File: src/rtl/ram_access_engine.sv
// Command-driven sequencer for the 8-word dual-read/single-write datapath RAM.
// Runs FILL, COPY and SUM over wrapping address ranges and pulses done on completion.
module ram_access_engine #(
    parameter int DATA_W = 11,
    parameter int ADDR_W = 3
) (
    input  logic                     clk,
    input  logic                     reset,
    input  logic                     cmd_valid,
    output logic                     cmd_ready,
    input  logic [1:0]               cmd_op,
    input  logic [ADDR_W-1:0]        cmd_src,
    input  logic [ADDR_W-1:0]        cmd_dst,
    input  logic [ADDR_W:0]          cmd_len,
    input  logic [DATA_W-1:0]        cmd_data,
    output logic                     Write_Enable,
    output logic [ADDR_W-1:0]        Write_Address,
    output logic [DATA_W-1:0]        Write_Data,
    output logic [ADDR_W-1:0]        Read_Address_1,
    output logic [ADDR_W-1:0]        Read_Address_2,
    input  logic [DATA_W-1:0]        Read_Data_1,
    input  logic [DATA_W-1:0]        Read_Data_2,
    output logic                     busy,
    output logic                     done,
    output logic                     err,
    output logic [DATA_W+ADDR_W-1:0] result
);

    localparam int LEN_W = ADDR_W + 1;
    localparam int RES_W = DATA_W + ADDR_W;
    localparam logic [LEN_W-1:0] DEPTH = LEN_W'(1 << ADDR_W);

    localparam logic [1:0] OP_FILL = 2'b00;
    localparam logic [1:0] OP_COPY = 2'b01;
    localparam logic [1:0] OP_SUM  = 2'b10;
    localparam logic [1:0] OP_RSVD = 2'b11;

    typedef enum logic [1:0] {IDLE, RUN, DONE} state_t;

    state_t              state_q, state_d;
    logic [LEN_W-1:0]    i_q, i_d;
    logic [1:0]          op_q, op_d;
    logic [ADDR_W-1:0]   src_q, src_d;
    logic [ADDR_W-1:0]   dst_q, dst_d;
    logic [LEN_W-1:0]    len_q, len_d;
    logic [DATA_W-1:0]   data_q, data_d;
    logic [RES_W-1:0]    result_q, result_d;
    logic                err_q, err_d;

    logic                we_raw;
    logic [LEN_W-1:0]    i_plus1, i_plus2;
    logic [ADDR_W-1:0]   rd_addr, wr_addr;

    assign i_plus1 = i_q + LEN_W'(1);
    assign i_plus2 = i_q + LEN_W'(2);
    assign rd_addr = src_q + i_q[ADDR_W-1:0];
    assign wr_addr = dst_q + i_q[ADDR_W-1:0];

    always_comb begin
        state_d        = state_q;
        i_d            = i_q;
        op_d           = op_q;
        src_d          = src_q;
        dst_d          = dst_q;
        len_d          = len_q;
        data_d         = data_q;
        result_d       = result_q;
        err_d          = err_q;
        we_raw         = 1'b0;
        Write_Address  = '0;
        Write_Data     = '0;
        Read_Address_1 = '0;
        Read_Address_2 = '0;

        case (state_q)
            IDLE: begin
                if (cmd_valid) begin
                    op_d     = cmd_op;
                    src_d    = cmd_src;
                    dst_d    = cmd_dst;
                    len_d    = (cmd_len > DEPTH) ? DEPTH : cmd_len;
                    data_d   = cmd_data;
                    i_d      = '0;
                    result_d = '0;
                    err_d    = (cmd_op == OP_RSVD);
                    if (cmd_op == OP_RSVD || cmd_len == '0) begin
                        state_d = DONE;
                    end else begin
                        state_d = RUN;
                    end
                end
            end
            RUN: begin
                case (op_q)
                    OP_FILL: begin
                        we_raw        = 1'b1;
                        Write_Address = wr_addr;
                        Write_Data    = data_q;
                        i_d           = i_plus1;
                        if (i_plus1 >= len_q) state_d = DONE;
                    end
                    OP_COPY: begin
                        Read_Address_1 = rd_addr;
                        we_raw         = 1'b1;
                        Write_Address  = wr_addr;
                        Write_Data     = Read_Data_1;
                        i_d            = i_plus1;
                        if (i_plus1 >= len_q) state_d = DONE;
                    end
                    OP_SUM: begin
                        // Port 2 covers the odd word; it is dropped on an odd-length tail.
                        Read_Address_1 = rd_addr;
                        Read_Address_2 = rd_addr + ADDR_W'(1);
                        result_d = result_q + RES_W'(Read_Data_1)
                                 + ((i_plus1 < len_q) ? RES_W'(Read_Data_2) : {RES_W{1'b0}});
                        i_d      = i_plus2;
                        if (i_plus2 >= len_q) state_d = DONE;
                    end
                    default: state_d = DONE;
                endcase
            end
            DONE: state_d = IDLE;
            default: state_d = IDLE;
        endcase
    end

    always_ff @(posedge clk) begin
        if (!reset) begin
            state_q  <= IDLE;
            i_q      <= '0;
            op_q     <= '0;
            src_q    <= '0;
            dst_q    <= '0;
            len_q    <= '0;
            data_q   <= '0;
            result_q <= '0;
            err_q    <= 1'b0;
        end else begin
            state_q  <= state_d;
            i_q      <= i_d;
            op_q     <= op_d;
            src_q    <= src_d;
            dst_q    <= dst_d;
            len_q    <= len_d;
            data_q   <= data_d;
            result_q <= result_d;
            err_q    <= err_d;
        end
    end

    // Gate the strobe with reset so an interrupted run never commits a write.
    assign Write_Enable = we_raw & reset;
    assign cmd_ready    = (state_q == IDLE);
    assign busy         = (state_q != IDLE);
    assign done         = (state_q == DONE);
    assign err          = err_q;
    assign result       = result_q;

endmodule

File: config.mk
export PLATFORM = ihp-sg13g2
export DESIGN_NAME = ram_access_engine
export DESIGN_NICKNAME = d
export VERILOG_FILES = /design/src/rtl/ram_access_engine.sv
export SDC_FILE = /design/constraint.sdc
export NUM_CORES = 1
export LEC_CHECK = 0
export ABC_AREA = 0
export BUFFER_PORTS_ARGS = -buffer_cell sg13g2_buf_4
export CORE_ASPECT_RATIO = 1.5
export CORE_MARGIN = 35
export CORE_UTILIZATION = 45
export DETAILED_ROUTE_END_ITERATION = 7
export PLACE_DENSITY = 0.68
export REMOVE_ABC_BUFFERS = 1
export SLEW_MARGIN = 25
export SYNTH_ARGS = -nofsm -noshare
export SYNTH_HDL_FRONTEND = slang
export SYNTH_SLANG_ARGS = --single-unit
File: constraint.sdc
create_clock -name clk -period 8 [get_ports clk]
set_clock_uncertainty 0.15 [all_clocks]
set_input_delay 0 -clock clk [delete_from_list [all_inputs] [get_ports clk]]
set_output_delay 0 -clock clk [all_outputs]
set_load 0.01 [all_outputs]
# ---- Word level (Yosys, flattened, before mapping)
# Cells that the tools add are included.
dict set report classes {
  addsub 7
  magnitude_cmp 4
  n_eq_ne 10
  mux 24
  n_bitwise 1
  reduce_logical 12
}
# operator n
set ops {}
lappend ops {{14-bit by 11-bit adder with 14-bit output} 2}
lappend ops {{14-bit 2-to-1 mux} 2}
lappend ops {{14-bit one-hot mux with 2 select lines} 1}
lappend ops {{11-bit 2-to-1 mux} 2}
lappend ops {{11-bit one-hot mux with 2 select lines} 1}
lappend ops {{3-bit 2-to-1 mux} 6}
lappend ops {{4-bit one-hot mux with 2 select lines} 2}
lappend ops {{3-bit inequality test (second input constant)} 3}
lappend ops {{3-bit AND reduction} 3}
lappend ops {{4-bit greater-or-equal comparator} 2}
lappend ops {{2-bit 2-to-1 mux} 4}
lappend ops {{4-bit 2-to-1 mux} 2}
lappend ops {{2-bit one-hot mux with 2 select lines} 2}
lappend ops {{3-bit adder} 2}
lappend ops {{2-bit == test (second input constant)} 3}
lappend ops {{4-bit by 1-bit adder with 4-bit output (second input constant)} 1}
lappend ops {{4-bit by 2-bit adder with 4-bit output (second input constant)} 1}
lappend ops {{2-bit by 1-bit == test with 1-bit output (second input constant)} 2}
lappend ops {{4-bit > comparator (second input constant)} 1}
lappend ops {{2-bit logical NOT} 2}
lappend ops {{4-bit logical NOT} 1}
lappend ops {{4-bit < comparator} 1}
lappend ops {{2-bit inequality test (second input constant)} 2}
lappend ops {{2-bit nonzero test} 2}
lappend ops {{6 further kinds} 8}
dict set report word_totals {
  register_bits 44
  input_bits 48
}

# ---- Longest topological paths before layout
# Gate-level depths: netlist of the first run.
dict set report logic_depth {
  ltp_word 6
  ltp_mapped 18
  ltp_nobuf 14
}

# ---- Worst setup path before layout of the first run
# No wires, ideal clock.
dict set report synth_path {
  kind {register -> register}
  start {reg i_q[1]}
  end {reg result_q[11] (netlist: result[11])}
  setup_ns 0.121
  arrival_ns 2.231
  t_required_ns 7.729
  setup_slack_ns 5.498
  path_stages_with_launch 19
  path_buffers 4
  path_cell_list {dfrbpq_1 -> buf_8 -> and3_1 -> mux2_1 -> a221oi_1 -> buf_4 -> or2_1 -> buf_4 -> buf_2 -> a21o_1 -> o21ai_1 -> a21o_1 -> a21oi_1 -> nand3_1 -> a22oi_1 -> o21ai_1 -> xnor2_1 -> nor4_1 -> nand3b_1}
}
dict set report synth_via {
  elab_chain_cells 6
}
# element line_no
set synth_rtl {}
lappend synth_rtl {{from (decl)} 41} ;# logic [LEN_W-1:0] i_q, i_d;
lappend synth_rtl {{from (signal assigned)} 140} ;# i_q <= i_d;
lappend synth_rtl {{4-bit by 1-bit adder with 4-bit output} 54} ;# assign i_plus1 = i_q + LEN_W'(1);
lappend synth_rtl {{4-bit < comparator} 115} ;# + ((i_plus1 < len_q) ? RES_W'(Read_Data_2) : {RES_W{1'b0}});
lappend synth_rtl {{11-bit 2-to-1 mux} 115}
lappend synth_rtl {{14-bit by 11-bit adder with 14-bit output} 115}
lappend synth_rtl {{14-bit 2-to-1 mux} 94} ;# case (op_q)
lappend synth_rtl {{14-bit one-hot mux with 2 select lines} 75} ;# case (state_q)
lappend synth_rtl {{to (signal assigned)} 146} ;# result_q <= result_d;
lappend synth_rtl {{to (decl)} 47} ;# logic [RES_W-1:0] result_q, result_d;
# Every way passes these cells. The select of a mux whose other input is x is not followed.
# A chain may end at the register's enable or synchronous reset.

# ---- Worst setup path in the final report of the first run
dict set report layout_path {
  start {reg i_q[1]}
  end {reg result_q[13] (netlist: result[13])}
}
# Same word-level chain as after synthesis.

==> metrics, run 1 <==
CP cell instances buf_1, and3_1, mux2_1, a221oi_1, buf_1, or2_1, buf_1, a221oi_1, a21o_1, o21ai_1, o21ai_1, nand3_1, a22oi_1, o21ai_1, nand4_1, and2_1, o21ai_1; Final setup viols 0; CTS tree done; die height 227 um; number of diodes 0; Int Power 460 uW; via count 4406; # hold bufs at CTS 28; Max Clock Freq 277 MHz; clock buffer count from CTS 9; post-route ant nets 0; max-fanout violation count 0; FF+latch count, synth 44; gpl congestion 0.533; CP max stage cell a221oi_1; unrepaired setup endpoints after global routing no; HP Class in -> reg; Clk pin slew, worst setup/hold paths 0.03 ns; Worst Max-Slew Pin Slew 0.474 ns; final period utilization 45.2%; port bufs 86; minimum clock period after layout 3.61 ns; Starting Density 46.8%; H-tree Lvls 3; Starting DRT DRC Count 260; max-slew headroom at the worst pin 81.1%; syn avg cell area 12.5 um2; total power 606 uW; Total Wirelength 19100 um; synth unique cells 31; Gate power share 23.4%; largest net degree at the start of global routing 9; setup TNS 0 ns; power per cell area 64.2 mW/mm2; status completed; switching part of the total power 24.1%; gr ovfl total 0; worst slack at placement 4.46 ns; register area share after synthesis 29.1%; dpl cell area 0.00875 mm2; Seq pwr share 52.4%; vias in the first global route 4255; post-synthesis cell area 0.00741 mm2; worst-path fanout max 8; HPWL after DPL 15700 um; final cell count without fillers 749; Die Width 175 um; CTS Sinks 44; Final Cell Area 0.00944 mm2; GR Util All Layers 6.31%; Syn Inst Count 594; worst skew pair latency 0.18 ns; drt pass-1 iters 4; deepest clock path buffer count 2; clock root cell buf_8; Startpoint Class flip-flop; Crit. End Element flip-flop; postcts setup bufs 0; area delta synth->final 27.5%; Ys Warns 1; worst path arrival time 3.52 ns; core area 0.0158 mm2; die area 0.0397 mm2; Core Util, Final 59.7%; DRC viols 0; first-pass GRT wire length 28800 um; final worst slack 4.39 ns; Slew Viols, Final 0; CP peak stage delay 0.32 ns; Layout Nets 795; Via density 5.88; share of cells above drive strength 1 12.8%; Switching Power 146 uW; dpl cells 708; Crit Path Category reg -> reg; Lkg Pwr 454 nW; hold_ws 0.0471 ns; io pins 87; most frequent CP cell o21ai_1; number of cell rows 40; Clock power frac 24.2%; Final Hold Fails 0; VDD IR-drop max 688 uV; initial antenna violation count 0; # Taps 0; # resized after CTS 0; Main synth FF type dfrbpq_1; max-cap violations 0; CP required 7.90 ns; wire per inst 25.5 um
## power by group through the flow
stage,Sequential (mW),Clock [mW],Combinational (mW)
6_report,0.317,0.147,0.142
2_1_floorplan,0.320,0,0.0785
3_3_place_gp,0.320,0,0.128
4_1_cts,0.317,0.150,0.140
3_5_place_dp,0.320,0,0.131
5_1_grt,0.318,0.158,0.156
## layer usage
metal	vias up	part of all wire (%)	GRT usage, %	wire length [um]
Metal5	-	0	0	0
Metal2	1985	56	17.0	10700
Metal1	2321	-	-	-
Metal4	0	3.1	0.0552	590
Metal3	100	41	9.10	7840
## kinds of logic after synthesis
family          share of synthesized area, %
compound gates                          21.4
xor+xnor                                9.21
buf+inv                                 7.84
flops                                   29.1
mux                                     1.72
other cells                           0.0980
simple gates                            30.6
## cell usage after synthesis (all sizes together), types with 14 or more instances
cell | n | area, um2
a21oi | 73 | 662
a22oi | 18 | 195
and2 | 21 | 191
buf | 52 | 483
dfrbpq | 44 | 2160
inv | 18 | 98.0
nand2 | 51 | 370
nand2b | 14 | 127
nand3 | 39 | 354
nor2 | 71 | 515
nor2b | 23 | 209
o21ai | 49 | 445
xnor2 | 34 | 494
## final timing paths
| path | start | end | slack, ns | depth (start not counted) |
|---|---|---|---|---|
| setup / recovery | i_q[1]$_SDFFE_PN0P_ | result[13]$_SDFFE_PN0P_ | 4.39 | 17 |
| hold / removal | cmd_valid | data_q[8]$_SDFFE_PN0P_ | 0.05 | 4 |
| hold reg to reg | data_q[8]$_SDFFE_PN0P_ | data_q[8]$_SDFFE_PN0P_ | 0.14 | 2 |
| setup reg to reg | i_q[1]$_SDFFE_PN0P_ | result[13]$_SDFFE_PN0P_ | 4.39 | 17 |
## flip-flops by register name, summed over array words and instances, names as in the netlist
name     cells
src_q        3
result      14
data_q      11
len_q        4
err          1
dst_q        3
state_q      2
i_q          4
op_q         2
## cells in the final DEF, fill, tap and decap left out, drive strengths merged, types with 7 or more instances in the layout
| cell type | n |
|---|---|
| buf | 132 |
| a21oi | 73 |
| nor2 | 71 |
| nand2 | 51 |
| o21ai | 49 |
| dfrbpq | 44 |
| tiehi | 44 |
| nand3 | 39 |
| xnor2 | 34 |
| dlygate4sd3 | 28 |
| nor2b | 23 |
| inv | 22 |
| and2 | 21 |
| a22oi | 18 |
| nand2b | 14 |
| xor2 | 13 |
| a21o | 12 |
| nor3 | 10 |
| a221oi | 9 |
| and3 | 8 |
| nand3b | 8 |
| or2 | 8 |
| mux2 | 7 |
## final cells by class
class | instances | area (um2)
fill | 896 | 6380
inverter | 18 | 98.0
clock buffer | 9 | 212
timing repair buffer | 151 | 1970
tie | 44 | 319
sequential | 44 | 2160
multi-input combinational | 479 | 4660
clock inverter | 4 | 21.8
## critical path: cells and delay by family, from the launching register on
| family | cells | cell delay [ns] |
|---|---|---|
| compound gates | 8 | 1.36 |
| simple gates | 5 | 0.86 |
| buf+inv | 3 | 0.67 |
| flops | 1 | 0.26 |
| mux | 1 | 0.19 |
No activity file was read; power rests on OpenSTA's default activity.
==> inputs of run 2 (changes only) <==
- PLACE_DENSITY: 0.68 -> 0.71
- clock period: 8 -> 3.3 ns (I/O delays scaled with it)
==> run 2 against run 1 <==
Non-clock buffer count is 42 higher. Cell count is 5.6% higher. Critical endpoint is now result[4]$_SDFFE_PN0P_. Register-to-register slack worse by 4.3 ns. Sequential power is 140% higher. Clock power is 140% higher. Via count is 7.0% higher. First-iteration DRC count is 32% higher.
==> metrics, run 2 (synthesis results as in run 1) <==
status completed; power per cell area 151 mW/mm2; clock root cell buf_8; io pins 87; hold path startpoint cmd_valid; max-fanout violation count 0; CTS tree done; hold path endpoint data_q[10]$_SDFFE_PN0P_; deepest clock path buffer count 2; number of diodes 0; final period utilization 96.6%; worst reg2reg path depth 29; GR Util All Layers 6.37%; Final Hold Fails 0; largest net degree at the start of global routing 9; max reg flops 14; Die Width 175 um; worst-path fanout max 8; flop-to-flop setup slack 0.11 ns; worst slack at placement 0.0807 ns; Cells on Worst Hold Path 4; wl on Metal2 10800 um; Total Wirelength 20000 um; max-slew headroom at the worst pin 86.4%; HPWL after DPL 15700 um; Crit. End Element flip-flop; Layout Nets 837; # Taps 0; Final setup viols 0; die height 227 um; Int Power 1.13 mW; core area 0.0158 mm2; gr ovfl total 0; CP max stage cell dfrbpq_1; vias in the first global route 4348; Starting Density 46.8%; DR WL Metal3 7840 um; switching part of the total power 23.8%; total power 1.48 mW; fillers 870; DR top layer Metal4; post-route ant nets 0; worst skew pair latency 0.18 ns; via count 4713; CTS Sinks 44; port bufs 86; Worst Max-Slew Pin Slew 0.340 ns; most frequent CP cell buf_1; die area 0.0397 mm2; commonest non-fill, non-tap cell in the layout buf_4; Via density 5.96; area delta synth->final 32.3%; Clk pin slew, worst setup/hold paths 0.03 ns; Switching Power 352 uW; final cell count without fillers 791; CP peak stage delay 0.28 ns; worst path arrival time 3.09 ns; final worst slack 0.112 ns; DRC viols 0; Slew Viols, Final 0; Clock power frac 23.5%; most frequent cells in the layout buf_4 (88), a21oi_1 (73), buf_1 (72); Crit Path Category reg -> reg; wire per inst 25.2 um; Starting DRT DRC Count 344; Lkg Pwr 438 nW; routed wl Metal4 1330 um; hold_ws 0.0226 ns; gpl congestion 0.531; Max Clock Freq 314 MHz; CP required 3.20 ns; dpl cells 714; initial antenna violation count 0; drt pass-1 iters 5; number of cell rows 40; Gate power share 24.5%; clock buffer count from CTS 9; H-tree Lvls 3; setup TNS 0 ns; max-cap violations 0; reg2reg end result[4]$_SDFFE_PN0P_; first-pass GRT wire length 29200 um; Seq pwr share 52.1%; minimum clock period after layout 3.19 ns; share of cells above drive strength 1 12.5%; Critical R2R Launch i_q[1]$_SDFFE_PN0P_; HP Class in -> reg; VDD IR-drop max 2290 uV; Startpoint Class flip-flop
-- run 2: worst max path at each step --
stage                                   start                       to  slack (ns)  depth (start not counted)
after floorplan           i_q[1]$_SDFFE_PN0P_  result[13]$_SDFFE_PN0P_        0.37                         14
after global placement    i_q[1]$_SDFFE_PN0P_  result[13]$_SDFFE_PN0P_        0.35                         17
after detailed placement  i_q[1]$_SDFFE_PN0P_  result[11]$_SDFFE_PN0P_        0.08                         16
after CTS                 i_q[1]$_SDFFE_PN0P_  result[11]$_SDFFE_PN0P_        0.06                         16
after global routing      i_q[1]$_SDFFE_PN0P_   result[4]$_SDFFE_PN0P_       -0.11                         29
final                     i_q[1]$_SDFFE_PN0P_   result[4]$_SDFFE_PN0P_        0.11                         29
-- run 2: cell type report --
class	instances	area (um2)	area share, %
clock buffers	9	212	2.17
flip-flops and latches	44	2160	22.0
tie cells	44	319	3.26
inverters	18	98.0	1.00
clock inverters	4	21.8	0.222
multi-input cells	479	4660	47.6
repair buffers	193	2330	23.8
-- run 2: power groups by stage --
stage | clock network (mW) | logic [mW] | registers (mW)
final | 0.347 | 0.362 | 0.769
after global routing | 0.376 | 0.396 | 0.771
after CTS | 0.356 | 0.349 | 0.769
after detailed placement | 0 | 0.321 | 0.776
after global placement | 0 | 0.313 | 0.775
after floorplan | 0 | 0.190 | 0.775
-- run 2: metrics by stage --
step | util [%] | instance area [um2]
floorplan | - | 7240
global placement | 55.6 | 8800
detailed placement | 55.6 | 8800
CTS | 60.4 | 9560
global route | 61.9 | 9800
finish | 61.9 | 9800
-- run 2: per-layer routing --
layer | GRT usage (%) | up-vias
Metal1 | - | 2406
Metal2 | 17.3 | 2113
Metal3 | 8.96 | 194
Metal4 | 0.143 | 0
Metal5 | 0 | -
-- run 2: worst max-delay path, delay by kind of cell (launching register included) --
| family | cells | cell delay (ns) |
|---|---|---|
| simple gates | 5 | 0.43 |
| buf+inv | 18 | 1.53 |
| xor+xnor | 1 | 0.11 |
| compound gates | 5 | 0.56 |
| flops | 1 | 0.28 |
-- run 2: timing repair --
action | 4_1_cts | 5_1_grt
hold endpoints to repair | 31 | 0
resized for setup | 0 | 0
setup endpoints to repair | 0 | 4
hold buffers | 32 | 0
setup buffers | 0 | 32
==> inputs of run 3 (changes only) <==
- PLACE_DENSITY: 0.71 -> 0.72
==> run 3 against run 2 <==
Hold slack improved by 0.0058 ns. Sequential power barely moved. Setup slack improved by 0.17 ns. Via count fell by 5.2%. Largest cell class unchanged. Sequential share of layout area rose by 0.65 points. Critical path depth fell by 12. Final area fell by 2.9%. Flip-flop and latch count did not move. First-iteration DRC count fell by 18%.
==> metrics, run 3 (synthesis results as in run 1) <==
status completed; CP max stage cell a221oi_1; number of cell rows 40; Starting Density 46.8%; commonest non-fill, non-tap cell in the layout buf_4; flop-to-flop setup slack 0.28 ns; hold path startpoint Read_Data_2[0]; minimum clock period after layout 3.02 ns; Layout Nets 805; power per cell area 155 mW/mm2; CTS tree done; CTS Sinks 44; max-slew headroom at the worst pin 86.1%; fillers 916; CP required 3.20 ns; Worst Max-Slew Pin Slew 0.349 ns; Max Clock Freq 331 MHz; VDD IR-drop max 2460 uV; Startpoint Class flip-flop; Core Util, Final 60.2%; hold path endpoint result[0]$_SDFFE_PN0P_; first-pass GRT wire length 28500 um; HPWL after DPL 15400 um; unrepaired setup endpoints after global routing no; Cells on Worst Hold Path 5; most frequent cells in the layout buf_4 (86), a21oi_1 (73), nor2_1 (71); CP peak stage delay 0.27 ns; vias in the first global route 4367; Clk pin slew, worst setup/hold paths 0.03 ns; gpl congestion 0.523; worst path arrival time 2.92 ns; Starting DRT DRC Count 281; WP buf/inv 4; largest net degree at the start of global routing 9; dpl cell area 0.00878 mm2; die height 227 um; setup TNS 0 ns; routed wl Metal4 638 um; clock buffer count from CTS 9; Final Cell Area 0.00952 mm2; Via density 5.89; io pins 87; Final setup viols 0; number of diodes 0; post-route ant nets 0; drt pass-1 iters 5; worst reg2reg path depth 17; CP cell instances buf_1, a221oi_1, a221oi_1, buf_2, buf_1, or2_1, a221oi_1, a21o_1, o21ai_1, o21ai_1, nand3_1, buf_1, and4_1, a221oi_1, and3_1, o21ai_1, a21oi_1; worst skew pair latency 0.18 ns; reg2reg end result[10]$_SDFFE_PN0P_; Multi-input gate area 0.00466 mm2; share of cells above drive strength 1 12.8%; # Taps 0; core area 0.0158 mm2; HP Class in -> reg; H-tree Lvls 3; Total Wirelength 18700 um; wl on Metal2 10400 um; via count 4468; area delta synth->final 28.5%; sequential cell area 0.00216 mm2; deepest clock path buffer count 2; max-cap violations 0; final period utilization 91.6%; wire per inst 24.6 um; Final Hold Fails 0; Crit Path Category reg -> reg; hold_ws 0.0284 ns; most frequent CP cell a221oi_1; gr ovfl total 0; GR Util All Layers 6.18%; DR WL Metal3 7590 um; max-fanout violation count 0; worst-path fanout max 8; Critical R2R Launch i_q[1]$_SDFFE_PN0P_; Die Width 175 um; port bufs 86; delay-heaviest family, CP compound AO/OA/AOI/OAI gates; Slew Viols, Final 0; clock root cell buf_8; max reg flops 14; initial antenna violation count 0; DRC viols 0; die area 0.0397 mm2; Lkg Pwr 445 nW; Crit. End Element flip-flop
==> run 3: through the flow <==
| stage | setup slack (ns) | power [mW] | cells |
|---|---|---|---|
| after floorplan | 0.365 | 0.965 | 585 |
| after global placement | 0.299 | 1.08 | 712 |
| after detailed placement | 0.144 | 1.09 | 712 |
| after CTS | 0.108 | 1.47 | 753 |
| after global routing | 0.00843 | 1.54 | 759 |
| final | 0.279 | 1.47 | 759 |
==> run 3: repair_timing <==
| action | 4_1_cts | 5_1_grt |
|---|---|---|
| hold endpoints to repair | 31 | 0 |
| setup buffers | 0 | 6 |
| resized for setup | 0 | 0 |
| endpoints found under the setup margin | 0 | 4 |
| hold buffers | 28 | 0 |
==> run 3: worst max path at each step <==
stage / start / endpoint / slack, ns / depth (start not counted)
floorplan: i_q[1]$_SDFFE_PN0P_ / result[13]$_SDFFE_PN0P_ / 0.37 / 14
detailed placement: i_q[1]$_SDFFE_PN0P_ / result[13]$_SDFFE_PN0P_ / 0.14 / 15
finish: i_q[1]$_SDFFE_PN0P_ / result[10]$_SDFFE_PN0P_ / 0.28 / 17
global route: i_q[1]$_SDFFE_PN0P_ / result[10]$_SDFFE_PN0P_ / 0.008 / 17
global placement: i_q[1]$_SDFFE_PN0P_ / result[13]$_SDFFE_PN0P_ / 0.30 / 16
CTS: i_q[1]$_SDFFE_PN0P_ / result[13]$_SDFFE_PN0P_ / 0.11 / 15
==> run 3: worst min-delay path: cells and delay by family <==
kind / cells / cell delay [ns]
simple gates: 2 / 0.11
xor+xnor: 1 / 0.09
buf+inv: 1 / 0.06
compound gates: 1 / 0.06
==> run 3: power breakdown <==
| part | switching, mW | total (mW) | internal (mW) |
|---|---|---|---|
| clock network | 0.152 | 0.357 | 0.204 |
| logic | 0.187 | 0.346 | 0.159 |
| registers | 0.0145 | 0.768 | 0.754 |
==> run 3: routing by layer <==
metal   vias up  global-route usage [%]
Metal1     2345                       -
Metal4        2                   0.132
Metal5        -                       0
Metal2     2004                    16.5
Metal3      117                    8.95
==> run 3: layout make-up <==
class                   count  area share [%]
multi-input cells         479            49.0
inverters                  18            1.03
clock inverters             4           0.229
repair buffers            161            21.5
tie cells                  44            3.35
flip-flops and latches     44            22.6
clock buffers               9            2.23
